[config.mk]
export PLATFORM = ihp-sg13g2
export DESIGN_NAME = ls_responder
export DESIGN_NICKNAME = d
export VERILOG_FILES = /design/src/rtl/ls_pkg.sv /design/src/rtl/ls_beat_pack.sv /design/src/rtl/ls_responder.sv
export SDC_FILE = /design/constraint.sdc
export NUM_CORES = 1
export LEC_CHECK = 0
export BUFFER_PORTS_ARGS = -buffer_cell sg13g2_buf_2
export CAP_MARGIN = 20
export CELL_PAD_IN_SITES_DETAIL_PLACEMENT = 1
export CELL_PAD_IN_SITES_GLOBAL_PLACEMENT = 2
export CORE_MARGIN = 22
export CORE_UTILIZATION = 33
export DETAILED_ROUTE_END_ITERATION = 16
export PLACE_DENSITY = 0.78
export SLEW_MARGIN = 20
export SYNTH_ARGS = -nofsm -noshare
export SYNTH_HDL_FRONTEND = slang
export SYNTH_SLANG_ARGS = --single-unit
[constraint.sdc]
create_clock -name clk -period 6.4 [get_ports clk]
set_clock_uncertainty 0.15 [all_clocks]
set_input_delay 0.96 -clock clk [delete_from_list [all_inputs] [get_ports clk]]
set_output_delay 0.96 -clock clk [all_outputs]
set_load 0.03 [all_outputs]
[src/rtl/ls_pkg.sv]
// Local-store responder shared types and constants.
// State encoding, beat geometry and alignment masks.
package ls_pkg;

   localparam int LS_BEAT_W   = 32;
   localparam int LS_QW_W     = 128;
   localparam int LS_BEATS_QW = 4;
   localparam int LS_SLOT_W   = 2;

   localparam logic [3:0] LS_WORD_MASK = 4'h3;
   localparam logic [3:0] LS_QW_MASK   = 4'hF;

   // Word requests live in the low slot so a single beat lands in [31:0].
   localparam logic [LS_SLOT_W-1:0] LS_WORD_SLOT = 2'd3;

   typedef enum logic [1:0] {
      IDLE,
      ISSUE,
      LAST,
      RESP
   } ls_state_e;

   function automatic logic ls_misaligned(
      input logic       qw,
      input logic [3:0] lsb
   );
      logic [3:0] mask;
      mask = qw ? LS_QW_MASK : LS_WORD_MASK;
      return (lsb & mask) != 4'h0;
   endfunction

endpackage

[src/rtl/ls_beat_pack.sv]
// Big-endian 128-bit <-> 32-bit beat slicing for the local store.
// Slot 0 is data[127:96], slot 3 is data[31:0].
module ls_beat_pack
   import ls_pkg::*;
(
   input  logic [LS_SLOT_W-1:0] wr_slot_i,
   input  logic [LS_QW_W-1:0]   wdata_i,
   output logic [LS_BEAT_W-1:0] wbeat_o,
   input  logic                 ins_en_i,
   input  logic [LS_SLOT_W-1:0] ins_slot_i,
   input  logic [LS_BEAT_W-1:0] rbeat_i,
   input  logic [LS_QW_W-1:0]   rdata_i,
   output logic [LS_QW_W-1:0]   rdata_o
);

   always_comb begin
      wbeat_o = '0;
      unique case (wr_slot_i)
         2'd0: wbeat_o = wdata_i[127:96];
         2'd1: wbeat_o = wdata_i[95:64];
         2'd2: wbeat_o = wdata_i[63:32];
         2'd3: wbeat_o = wdata_i[31:0];
      endcase
   end

   always_comb begin
      rdata_o = rdata_i;
      if (ins_en_i) begin
         unique case (ins_slot_i)
            2'd0: rdata_o[127:96] = rbeat_i;
            2'd1: rdata_o[95:64]  = rbeat_i;
            2'd2: rdata_o[63:32]  = rbeat_i;
            2'd3: rdata_o[31:0]   = rbeat_i;
         endcase
      end
   end

endmodule

[src/rtl/ls_responder.sv]
// Local-store responder: serialises word/quadword requests into
// 32-bit beats on a single-port synchronous SRAM.
module ls_responder
   import ls_pkg::*;
#(
   parameter int ADDR_W = 18
) (
   input  logic                 clk,
   input  logic                 reset,
   input  logic                 req_valid,
   output logic                 req_ready,
   input  logic                 req_write,
   input  logic                 req_qw,
   input  logic [ADDR_W-1:0]    req_addr,
   input  logic [LS_QW_W-1:0]   req_wdata,
   output logic                 rsp_valid,
   input  logic                 rsp_ready,
   output logic [LS_QW_W-1:0]   rsp_data,
   output logic                 rsp_err,
   output logic                 sram_en,
   output logic                 sram_we,
   output logic [ADDR_W-3:0]    sram_addr,
   output logic [LS_BEAT_W-1:0] sram_wdata,
   input  logic [LS_BEAT_W-1:0] sram_rdata
);

   ls_state_e state_q, state_d;

   logic [LS_SLOT_W-1:0] beat_q, beat_d;
   logic [ADDR_W-3:0]    waddr_q, waddr_d;
   logic                 write_q, write_d;
   logic                 qw_q, qw_d;
   logic                 err_q, err_d;
   logic [LS_QW_W-1:0]   wdata_q, wdata_d;
   logic [LS_QW_W-1:0]   rdata_q, rdata_d;
   logic                 pend_q, pend_d;
   logic [LS_SLOT_W-1:0] pslot_q, pslot_d;

   logic [LS_SLOT_W-1:0] slot;
   logic [LS_BEAT_W-1:0] wbeat;
   logic [LS_QW_W-1:0]   rdata_ins;
   logic                 last_beat;

   assign slot      = qw_q ? beat_q : LS_WORD_SLOT;
   assign last_beat = ~qw_q | (beat_q == LS_SLOT_W'(LS_BEATS_QW - 1));

   ls_beat_pack u_pack (
      .wr_slot_i  (slot),
      .wdata_i    (wdata_q),
      .wbeat_o    (wbeat),
      .ins_en_i   (pend_q),
      .ins_slot_i (pslot_q),
      .rbeat_i    (sram_rdata),
      .rdata_i    (rdata_q),
      .rdata_o    (rdata_ins)
   );

   always_ff @(posedge clk or posedge reset) begin
      if (reset) begin
         state_q <= IDLE;
         beat_q  <= '0;
         waddr_q <= '0;
         write_q <= 1'b0;
         qw_q    <= 1'b0;
         err_q   <= 1'b0;
         wdata_q <= '0;
         rdata_q <= '0;
         pend_q  <= 1'b0;
         pslot_q <= '0;
      end else begin
         state_q <= state_d;
         beat_q  <= beat_d;
         waddr_q <= waddr_d;
         write_q <= write_d;
         qw_q    <= qw_d;
         err_q   <= err_d;
         wdata_q <= wdata_d;
         rdata_q <= rdata_d;
         pend_q  <= pend_d;
         pslot_q <= pslot_d;
      end
   end

   always_comb begin
      state_d = state_q;
      beat_d  = beat_q;
      waddr_d = waddr_q;
      write_d = write_q;
      qw_d    = qw_q;
      err_d   = err_q;
      wdata_d = wdata_q;
      rdata_d = rdata_ins;
      pend_d  = 1'b0;
      pslot_d = slot;

      req_ready  = 1'b0;
      rsp_valid  = 1'b0;
      rsp_data   = '0;
      rsp_err    = 1'b0;
      sram_en    = 1'b0;
      sram_we    = 1'b0;
      sram_addr  = '0;
      sram_wdata = '0;

      unique case (state_q)
         IDLE: begin
            req_ready = 1'b1;
            if (req_valid) begin
               waddr_d = req_addr[ADDR_W-1:2];
               write_d = req_write;
               qw_d    = req_qw;
               wdata_d = req_wdata;
               beat_d  = '0;
               rdata_d = '0;
               if (ls_misaligned(req_qw, req_addr[3:0])) begin
                  err_d   = 1'b1;
                  state_d = RESP;
               end else begin
                  state_d = ISSUE;
               end
            end
         end
         ISSUE: begin
            sram_en    = 1'b1;
            sram_we    = write_q;
            // Aligned base has zero low bits, so OR never carries.
            sram_addr  = waddr_q | {{(ADDR_W-4){1'b0}}, beat_q};
            sram_wdata = write_q ? wbeat : '0;
            pend_d     = ~write_q;
            if (last_beat) begin
               beat_d  = '0;
               state_d = LAST;
            end else begin
               beat_d = beat_q + 1'b1;
            end
         end
         LAST: begin
            state_d = RESP;
         end
         RESP: begin
            rsp_valid = 1'b1;
            rsp_data  = rdata_q;
            rsp_err   = err_q;
            if (rsp_ready) begin
               rdata_d = '0;
               err_d   = 1'b0;
               state_d = IDLE;
            end
         end
      endcase
   end

endmodule
## Yosys cells after proc, flatten, opt, wreduce, memory -nomap -nowiden

Cells that the tools add are included.

| storage, ports and cells | value |
|---|---|
| output and inout port bits | 181 |
| register bits after elaboration | 282 |
| input bits | 184 |
| word-level logic and storage cells | 73 |

| operators by class | value |
|---|---|
| equality and inequality tests | 14 |
| reduce and logical (&&, ||, !) cells | 10 |
| bitwise gates (word level) | 5 |
| mux-type cells | 33 |
| add/subtract/negate cells | 1 |

Operators with widths:

| operator | number |
|---|---|
| 2-to-1 mux 128 bit | 4 |
| case mux 128 bit (2 select lines) | 1 |
| 2-to-1 mux 32 bit | 6 |
| case mux 32 bit (4 select lines) | 1 |
| 2-to-1 mux 16 bit | 1 |
| bitwise OR 16 x 2 -> 16 bit | 1 |
| equality test 2 bit (second input constant) | 7 |
| 2-to-1 mux 2 bit | 7 |
| 2-to-1 mux 1 bit | 9 |
| != test 2 bit (second input constant) | 4 |
| case mux 2 bit (4 select lines) | 1 |
| equality test 2 x 1 -> 1 bit (second input constant) | 3 |
| logical NOT 2 bit | 3 |
| bitwise AND 4 bit | 1 |
| 2-to-1 mux 4 bit | 1 |
| case mux 2 bit (2 select lines) | 1 |
| AND reduction 2 bit | 2 |
| AND reduction 4 bit | 1 |
| nonzero test 2 bit | 2 |
| nonzero test 4 bit | 1 |
| AND reduction 3 bit | 1 |
| adder 2 x 1 -> 2 bit (second input constant) | 1 |
| inverter 1 bit | 2 |
| case mux 1 bit (2 select lines) | 1 |
| bitwise OR 1 bit | 1 |

## Longest topological paths before layout

Gate-level depths: netlist (run 1).

| logic depth | value |
|---|---|
| word-level depth | 6 |
| gate-level depth with buffers | 8 |
| gate-level depth less buffers | 5 |

## Hierarchy

From an unflattened synthesis (run 1), not the netlist that was laid out.

| unflattened totals | value |
|---|---|
| cell total of the unflattened synthesis | 1,013 |
| area total of the unflattened synthesis | 24,427.2 sq um |

By module, submodules not included:

| module | cells each | area each (sq um) | sequential area each (sq um) | instances |
|---|---|---|---|---|
| ls_responder | 825 | 20,493.6 | 13,814.8 | 1 |
| ls_beat_pack | 188 | 3,933.6 | 0.0 | 1 |

## Least setup slack after synthesis (run 1)

No wires, ideal clock.

| timing path | value |
|---|---|
| path kind | flip-flop to output port |
| from | register beat_q[1] |
| to | output sram_wdata[14] |
| buffers on the path | 2 |
| stages on the path, launching flop included | 6 |
| data arrival time | 0.926 ns |
| path slack | 4.364 ns |
| cell sequence | dfrbpq_1 buf_2 buf_1 mux2_1 a22oi_1 a21oi_1 |

| on the way | value |
|---|---|
| cells in the longest elaborated chain, start to end | 5 |

RTL lines:

| element | RTL line | text |
|---|---|---|
| start, declared | ls_responder.sv:29 | `logic [LS_SLOT_W-1:0] beat_q, beat_d;` |
| start signal, assigned | ls_responder.sv:72 | `beat_q <= beat_d;` |
| 2-to-1 mux 2 bit (*) | ls_responder.sv:44 | `assign slot = qw_q ? beat_q : LS_WORD_SLOT;` |
| equality test 2 bit (tied with other cells) | ls_beat_pack.sv:18 | `unique case (wr_slot_i)` |
| case mux 32 bit (4 select lines) (*) | ls_beat_pack.sv:18 |  |
| 2-to-1 mux 32 bit (*) | ls_responder.sv:128 | `sram_wdata = write_q ? wbeat : '0;` |
| 2-to-1 mux 32 bit (*) | ls_responder.sv:105 | `unique case (state_q)` |
| end, declared | ls_responder.sv:23 | `output logic [LS_BEAT_W-1:0] sram_wdata,` |

Every way passes the cells marked *; elsewhere a longest branch is shown, timed or not.

## Worst setup path after layout (run 1)

| timing path | value |
|---|---|
| from | register state_q[1] |
| to | output rsp_data[27] |

| on the way | value |
|---|---|
| cells in the longest elaborated chain, start to end | 2 |

RTL lines:

| element | RTL line | text |
|---|---|---|
| start, declared | ls_responder.sv:27 | `ls_state_e state_q, state_d;` |
| start signal, assigned | ls_responder.sv:71 | `state_q <= state_d;` |
| equality test 2 bit | ls_responder.sv:105 |  |
| 2-to-1 mux 128 bit | ls_responder.sv:105 |  |
| end, declared | ls_responder.sv:18 | `output logic [LS_QW_W-1:0] rsp_data,` |

No other way between the ends.

==> results by group, run 1 <==
Outcome
  – Status: finished clean

Timing
  – RSZ-0062 raised after global routing: false
  – Max Fclk: 0.312 GHz
  – Final setup violation count: 0
  – Least-Margin Pin Slew: 0.580 ns
  – Final Hold Viols: 0
  – Final worst path period share: 50.0%
  – Pins over their fanout limit: 0
  – Fin. max-slew vios: 0
  – Fin Hold WS: 0.142 ns
  – Min Tclk post-route: 3.20 ns
  – Relative slew slack: 76.9%
  – Fin Setup TNS: 0 ns

Clock network
  – Postcts setup bufs: 0
  – CTS Sinks: 282
  – CTS Root Cell: buf_8
  – Worst-case clock buffer depth: 3
  – CTS resizes: 0
  – Skew-Pair Late Insertion Delay: 0.31 ns
  – Clock Pin Slew Worst Setup and Hold Paths: 0.03 ns
  – CTS tree: built
  – CTS H-Tree Depth: 3
  – Hold buffers post-CTS: 0
  – Number of buffers created by CTS: 45

Die
  – TAP cells: 0
  – Row count: 71
  – Die Wd: 315 µm
  – Initial Util: 33.3%
  – Die span in y: 315 µm
  – IO Pins: 365
  – Core ar.: 0.0725 mm²
  – Die Area: 0.0990 mm²

Critical path
  – WP data arrival: 2.09 ns
  – FF-to-FF End: wdata_q[29]
  – CP Launch Type: register
  – Reg2Reg Setup Slack: 4.27 ns
  – Worst r2r src: state_q[0]
  – R2R cell count: 8
  – Max Fanout on Critical Path: 8
  – Required @ worst endpoint: 5.29 ns
  – Worst Setup End Kind: output pin
  – Setup CP Type: reg -> out

Placement
  – HPWL after DPL: 53300 µm
  – Placed insts: 1687
  – Placer Congestion: 0.598
  – I/O Buffers: 364

Finish
  – Nets: 1918
  – Filler cell count: 4931
  – Multi-input logic area: 0.00899 mm²
  – FF+latch area: 0.0138 mm²
  – Share of post-route cells with drive strength above 1: 24.4%
  – Non-Filler Instances: 1737
  – Area grow syn2layout: 21.9%
  – Antenna diode count: 0

Min path
  – Hold/Removal Path Class: reg -> reg
  – Min-Delay Endpoint: pend_q
  – HP Start: write_q
  – Hold path depth: 1

Route
  – DR WL Metal4: 456 µm
  – Antenna Nets Post-Route: 0
  – Drt drc: 0
  – Total number of vias: 10500
  – Post-DR wirelength/cell: 37.8 µm
  – Total Wirelength: 65700 µm
  – Number of vias per cell: 6.03
  – DR WL Metal3: 32700 µm
  – WL Metal2: 32500 µm
  – Drt initial violations: 357
  – DRT Pass-1 Iters: 4

Power and ir drop
  – Maximum vdd drop: 3.92 mV
  – Static Leak: 2730 nW
  – Pwr Total: 6.77 mW
  – Power per cell area: 230 mW/mm²

Synthesis
  – Synth area leaders: dfrbpq_1, mux2_1, nand2_1, a21oi_1, and2_1
  – Yosys reg bits: 282
  – Post-synth top area share: 57.1%
  – Sequential fraction of the synthesis area: 57.1%
  – Post-Synthesis Cells: 1260
  – Cell with the most instances after synthesis: dfrbpq_1
  – Post-synth top area cell: dfrbpq_1
  – Syn Area/Cell: 19.2 µm²
  – Ys flop type: dfrbpq_1
  – Syn. warnings: 1
  – Post-synthesis net count: 1444
  – Number of library cell types mapped by synthesis: 24
  – Post-Syn Area: 0.0242 mm²
  – Top cells by count, synth: dfrbpq_1, nand2_1, mux2_1

GRT
  – Initial antenna violation count: 0
  – First-pass GRT wire length: 95700 µm
  – GR Overflow Total: 0
  – Total track usage: 8.51%
  – Vias in the first global route: 12000
  – Largest net degree at the start of global routing: 9

Run
  – MaxCap Viol Count: 0
==> critical path: stages, from the launching register on <==
cell and delay (ns):
dfrbpq_1 0.24, inv_1 0.12, nor2_1 0.40, buf_1 0.27, buf_1 0.19, buf_1 0.16, buf_1 0.16, and2_1 0.12
buf_2 0.11
==> where the power goes <==
part | internal [mW] | total [mW] | switching (mW)
sequential | 3.32 | 3.60 | 0.276
clock | 1.03 | 1.57 | 0.536
combinational | 0.721 | 1.61 | 0.886
==> cells by family (layout without fill, tap and decap cells) <==
kind of cell,Yosys count,count (layout),share of synthesized area [%]
compound gates,239,239,9.49
buf+inv,117,594,5.67
flops,282,282,57.1
mux,166,166,12.5
simple gates,456,456,15.2
==> final cells by class <==
cell class | instances | share of cell area [%]
inverters | 12 | 0.228
multi-input cells | 861 | 30.5
repair buffers | 532 | 15.3
flip-flops and latches | 282 | 46.9
clock buffers | 50 | 7.03
==> layer usage <==
metal / track usage, % / share of wire [%] / up-vias
Metal5: 0 / 0 / -
Metal1: - / - / 5426
Metal4: 0.0173 / 0.69 / 0
Metal2: 19.2 / 49 / 4983
Metal3: 15.2 / 50 / 71
==> worst max path at each step <==
| stage | to | slack, ns | cells after the start | start |
|---|---|---|---|---|
| floorplan | beat_q[0] | 0.32 | 1 | reset |
| global placement | rsp_data[27] | 3.50 | 8 | state_q[1] |
| detailed placement | rsp_data[27] | 3.42 | 8 | state_q[1] |
| CTS | rsp_data[27] | 3.06 | 8 | state_q[1] |
| global route | rsp_data[58] | 2.90 | 8 | state_q[1] |
| finish | rsp_data[27] | 3.20 | 8 | state_q[1] |
==> flip-flops by register name (all words and copies together) (netlist names), 2 cells and up <==
signal	cells
beat_q	2
state_q	2
rdata_q	128
waddr_q	16
pslot_q	2
wdata_q	128
==> metrics by stage <==
step	utilization [%]	worst slack (ns)	cell area, µm²
final	40.6	3.20	29500
after global routing	40.6	2.90	29500
after CTS	40.6	3.06	29500
after detailed placement	37.8	3.42	27400
after global placement	37.8	3.50	27400
after floorplan	-	0.323	24200
==> layout by cell type, fill, tap and decap left out, types with 9 or more instances in the layout <==
cell type / synthesis / final
buf_2: 38 / 364
dfrbpq_1: 282 / 282
nand2_1: 261 / 261
buf_1: 33 / 168
mux2_1: 166 / 166
a21oi_1: 161 / 161
and2_1: 144 / 144
a22oi_1: 67 / 67
buf_16: 0 / 41
nand2b_1: 33 / 33
inv_1: 11 / 11
o21ai_1: 9 / 9
buf_8: 25 / 9
No activity file was read; power rests on OpenSTA's default activity.
==> run 2: changes to the inputs <==
Clock period 6.4 ns to 2.8 ns, I/O delays scaled along.
==> run 2 against run 1 <==
Net effect: setup slack lost 2.7 ns; sequential cell count stayed put; combinational power rose by 130%; first-iteration DRC count is 2.0% higher.
==> results by group, run 2 (synthesized netlist as in run 1, its figures left out) <==
Critical path
  – CP Launch Type: register
  – Worst r2r src: state_q[0]
  – Worst Setup End Kind: output pin
  – Worst path buffer plus inverter count: 4 (-2)
  – Crit path launch: beat_q[1]
  – CP max stage cell: dfrbpq_1
  – CP Cell Sequence: buf_1, buf_1, buf_1, mux2_1, a22oi_1, a21oi_1, buf_2
  – Critical Path Most Common Cell: buf_1
  – Max Fanout on Critical Path: 8 (unchanged)
  – Worst path max stage delay: 0.24 ns (-0.16 ns)
  – WP data arrival: 1.74 ns (-0.35 ns)
  – Setup CP Type: reg -> out
  – CP delay by family, top: buffers and inverters
  – R2R cell count: 6 (-2)
  – Required @ worst endpoint: 2.23 ns (-3.06 ns)
  – FF-to-FF End: wdata_q[52]
  – Reg2Reg Setup Slack: 1.06 ns (-3.21 ns)

Die
  – Core ar.: 0.0725 mm² (unchanged)
  – Die Wd: 315 µm (unchanged)
  – Initial Util: 33.3% (unchanged)
  – IO Pins: 365 (unchanged)
  – Row count: 71 (unchanged)
  – Die Area: 0.0990 mm² (unchanged)
  – Die span in y: 315 µm (unchanged)
  – TAP cells: 0 (unchanged)

Placement
  – Placer Congestion: 0.609 (+1.9%)
  – Setup WS pre-CTS: 0.805 ns (-2.62 ns)
  – HPWL after DPL: 53200 µm (-0.28%)
  – Placed insts: 1702 (+0.89%)
  – I/O Buffers: 364 (unchanged)

Outcome
  – Status: finished clean

Finish
  – Leading cell types in the layout, fill and taps excluded: buf_2, dfrbpq_1, nand2_1, buf_1, mux2_1
  – Area grow syn2layout: 22.5%
  – Nets: 1933 (+0.78%)
  – Biggest regs: rdata_q (128), wdata_q (128), waddr_q (16)
  – Commonest non-fill, non-tap cell in the layout: buf_2
  – Antenna diode count: 0 (unchanged)
  – Share of post-route cells with drive strength above 1: 24.8% (+0.42 points)
  – Non-Filler Instances: 1752 (+0.86%)

Timing
  – Final Hold Viols: 0 (unchanged)
  – Final worst path period share: 82.5%
  – Final setup violation count: 0 (unchanged)
  – Min Tclk post-route: 2.31 ns
  – RSZ-0062 raised after global routing: false
  – Fin. max-slew vios: 0 (unchanged)
  – Relative slew slack: 75.3% (-1.5 points)
  – Pins over their fanout limit: 0 (unchanged)
  – Slack of the critical path: 0.491 ns (-2.71 ns)
  – Fin Setup TNS: 0 ns (unchanged)
  – Max Fclk: 0.433 GHz
  – Least-Margin Pin Slew: 0.618 ns (+0.0379 ns)

Min path
  – HP Start: rdata_q[15]
  – Hold/Removal Path Class: reg -> reg
  – Hold path depth: 2 (+1)
  – Min-Delay Endpoint: rdata_q[15]

Route
  – Drt initial violations: 364 (+2.0%)
  – Post-DR wirelength/cell: 37.4 µm (-1.2%)
  – Total number of vias: 10800 (+2.7%)
  – Antenna Nets Post-Route: 0 (unchanged)
  – Total Wirelength: 65500 µm (-0.37%)
  – DRT Pass-1 Iters: 4 (unchanged)
  – Number of vias per cell: 6.14 (+1.8%)
  – Drt drc: 0 (unchanged)

GRT
  – First-pass GRT wire length: 95700 µm (about the same)
  – Largest net degree at the start of global routing: 9 (unchanged)
  – Total track usage: 8.48% (-0.030 points)
  – GR Overflow Total: 0 (unchanged)
  – Initial antenna violation count: 0 (unchanged)
  – Vias in the first global route: 12100 (+1.1%)

Clock network
  – CTS Sinks: 282 (unchanged)
  – Skew-Pair Late Insertion Delay: 0.31 ns (about the same)
  – Postcts setup bufs: 0 (unchanged)
  – Clock Pin Slew Worst Setup and Hold Paths: 0.03 ns (about the same)
  – CTS resizes: 0 (unchanged)
  – CTS tree: built
  – Hold buffers post-CTS: 0 (unchanged)
  – CTS Root Cell: buf_8
  – CTS H-Tree Depth: 3 (unchanged)
  – Number of buffers created by CTS: 45 (unchanged)
  – Worst-case clock buffer depth: 3 (unchanged)

Power and ir drop
  – Maximum vdd drop: 6.19 mV (+58%)
  – Static Leak: 2730 nW (about the same)
  – Power per cell area: 525 mW/mm² (+130%)
  – Pwr Total: 15.6 mW (+130%)

Run
  – MaxCap Viol Count: 0 (unchanged)
run 2: cell count changes in the layout (fill, tap and decap cells not counted):
| cell | delta |
|---|---|
| buf_4 | +2 |
| buf_8 | +1 |
| inv_1 | -1 |
| inv_4 | +1 |
| buf_2 | +7 |
| buf_1 | +5 |
run 2: final cells by class:
cell class | count | area [µm²]
sequential | 282 | 13800
fill | 4902 | 42900
clock buffer | 50 | 2070
timing repair buffer | 547 | 4670
inverter | 12 | 72.6
multi-input combinational | 861 | 8990
run 2: worst min-delay path: cells and delay by family (launching register included):
family	cells	cell delay, ns
DFF	1	0.17
and+or+nand+nor	1	0.03
AOI/OAI and AO/OA	1	0.05
run 2: how the worst max path moves through the flow:
stage                                 to  slack (ns)  cells after the start
after global placement       rdata_q[46]        0.86                      6
after CTS                 sram_wdata[27]        0.42                      7
after detailed placement    rdata_q[108]        0.81                      6
after floorplan                beat_q[0]        0.79                      1
final                      sram_wdata[1]        0.49                      7
after global routing      sram_wdata[27]        0.30                      7
run 2: power by group:
part	switching, mW	total [mW]	internal [mW]
Combinational	2.06	3.75	1.69
Clock	1.22	3.58	2.35
Sequential	0.630	8.22	7.59
Total	3.91	15.6	11.6
run 2: per-layer routing:
layer,vias to the layer above,global-route usage [%],wire length (µm)
Metal5,-,0,0
Metal1,5452,-,-
Metal4,0,0.113,567
Metal2,5222,19.0,32000
Metal3,85,15.2,32900
run 2: per-stage QoR:
step / utilization, % / cell area (µm²) / hold slack (ns)
floorplan: - / 24200 / 0.104
finish: 40.8 / 29600 / 0.143
CTS: 40.8 / 29600 / 0.115
global placement: 38.0 / 27600 / 0.133
detailed placement: 38.0 / 27600 / 0.139
global route: 40.8 / 29600 / 0.107
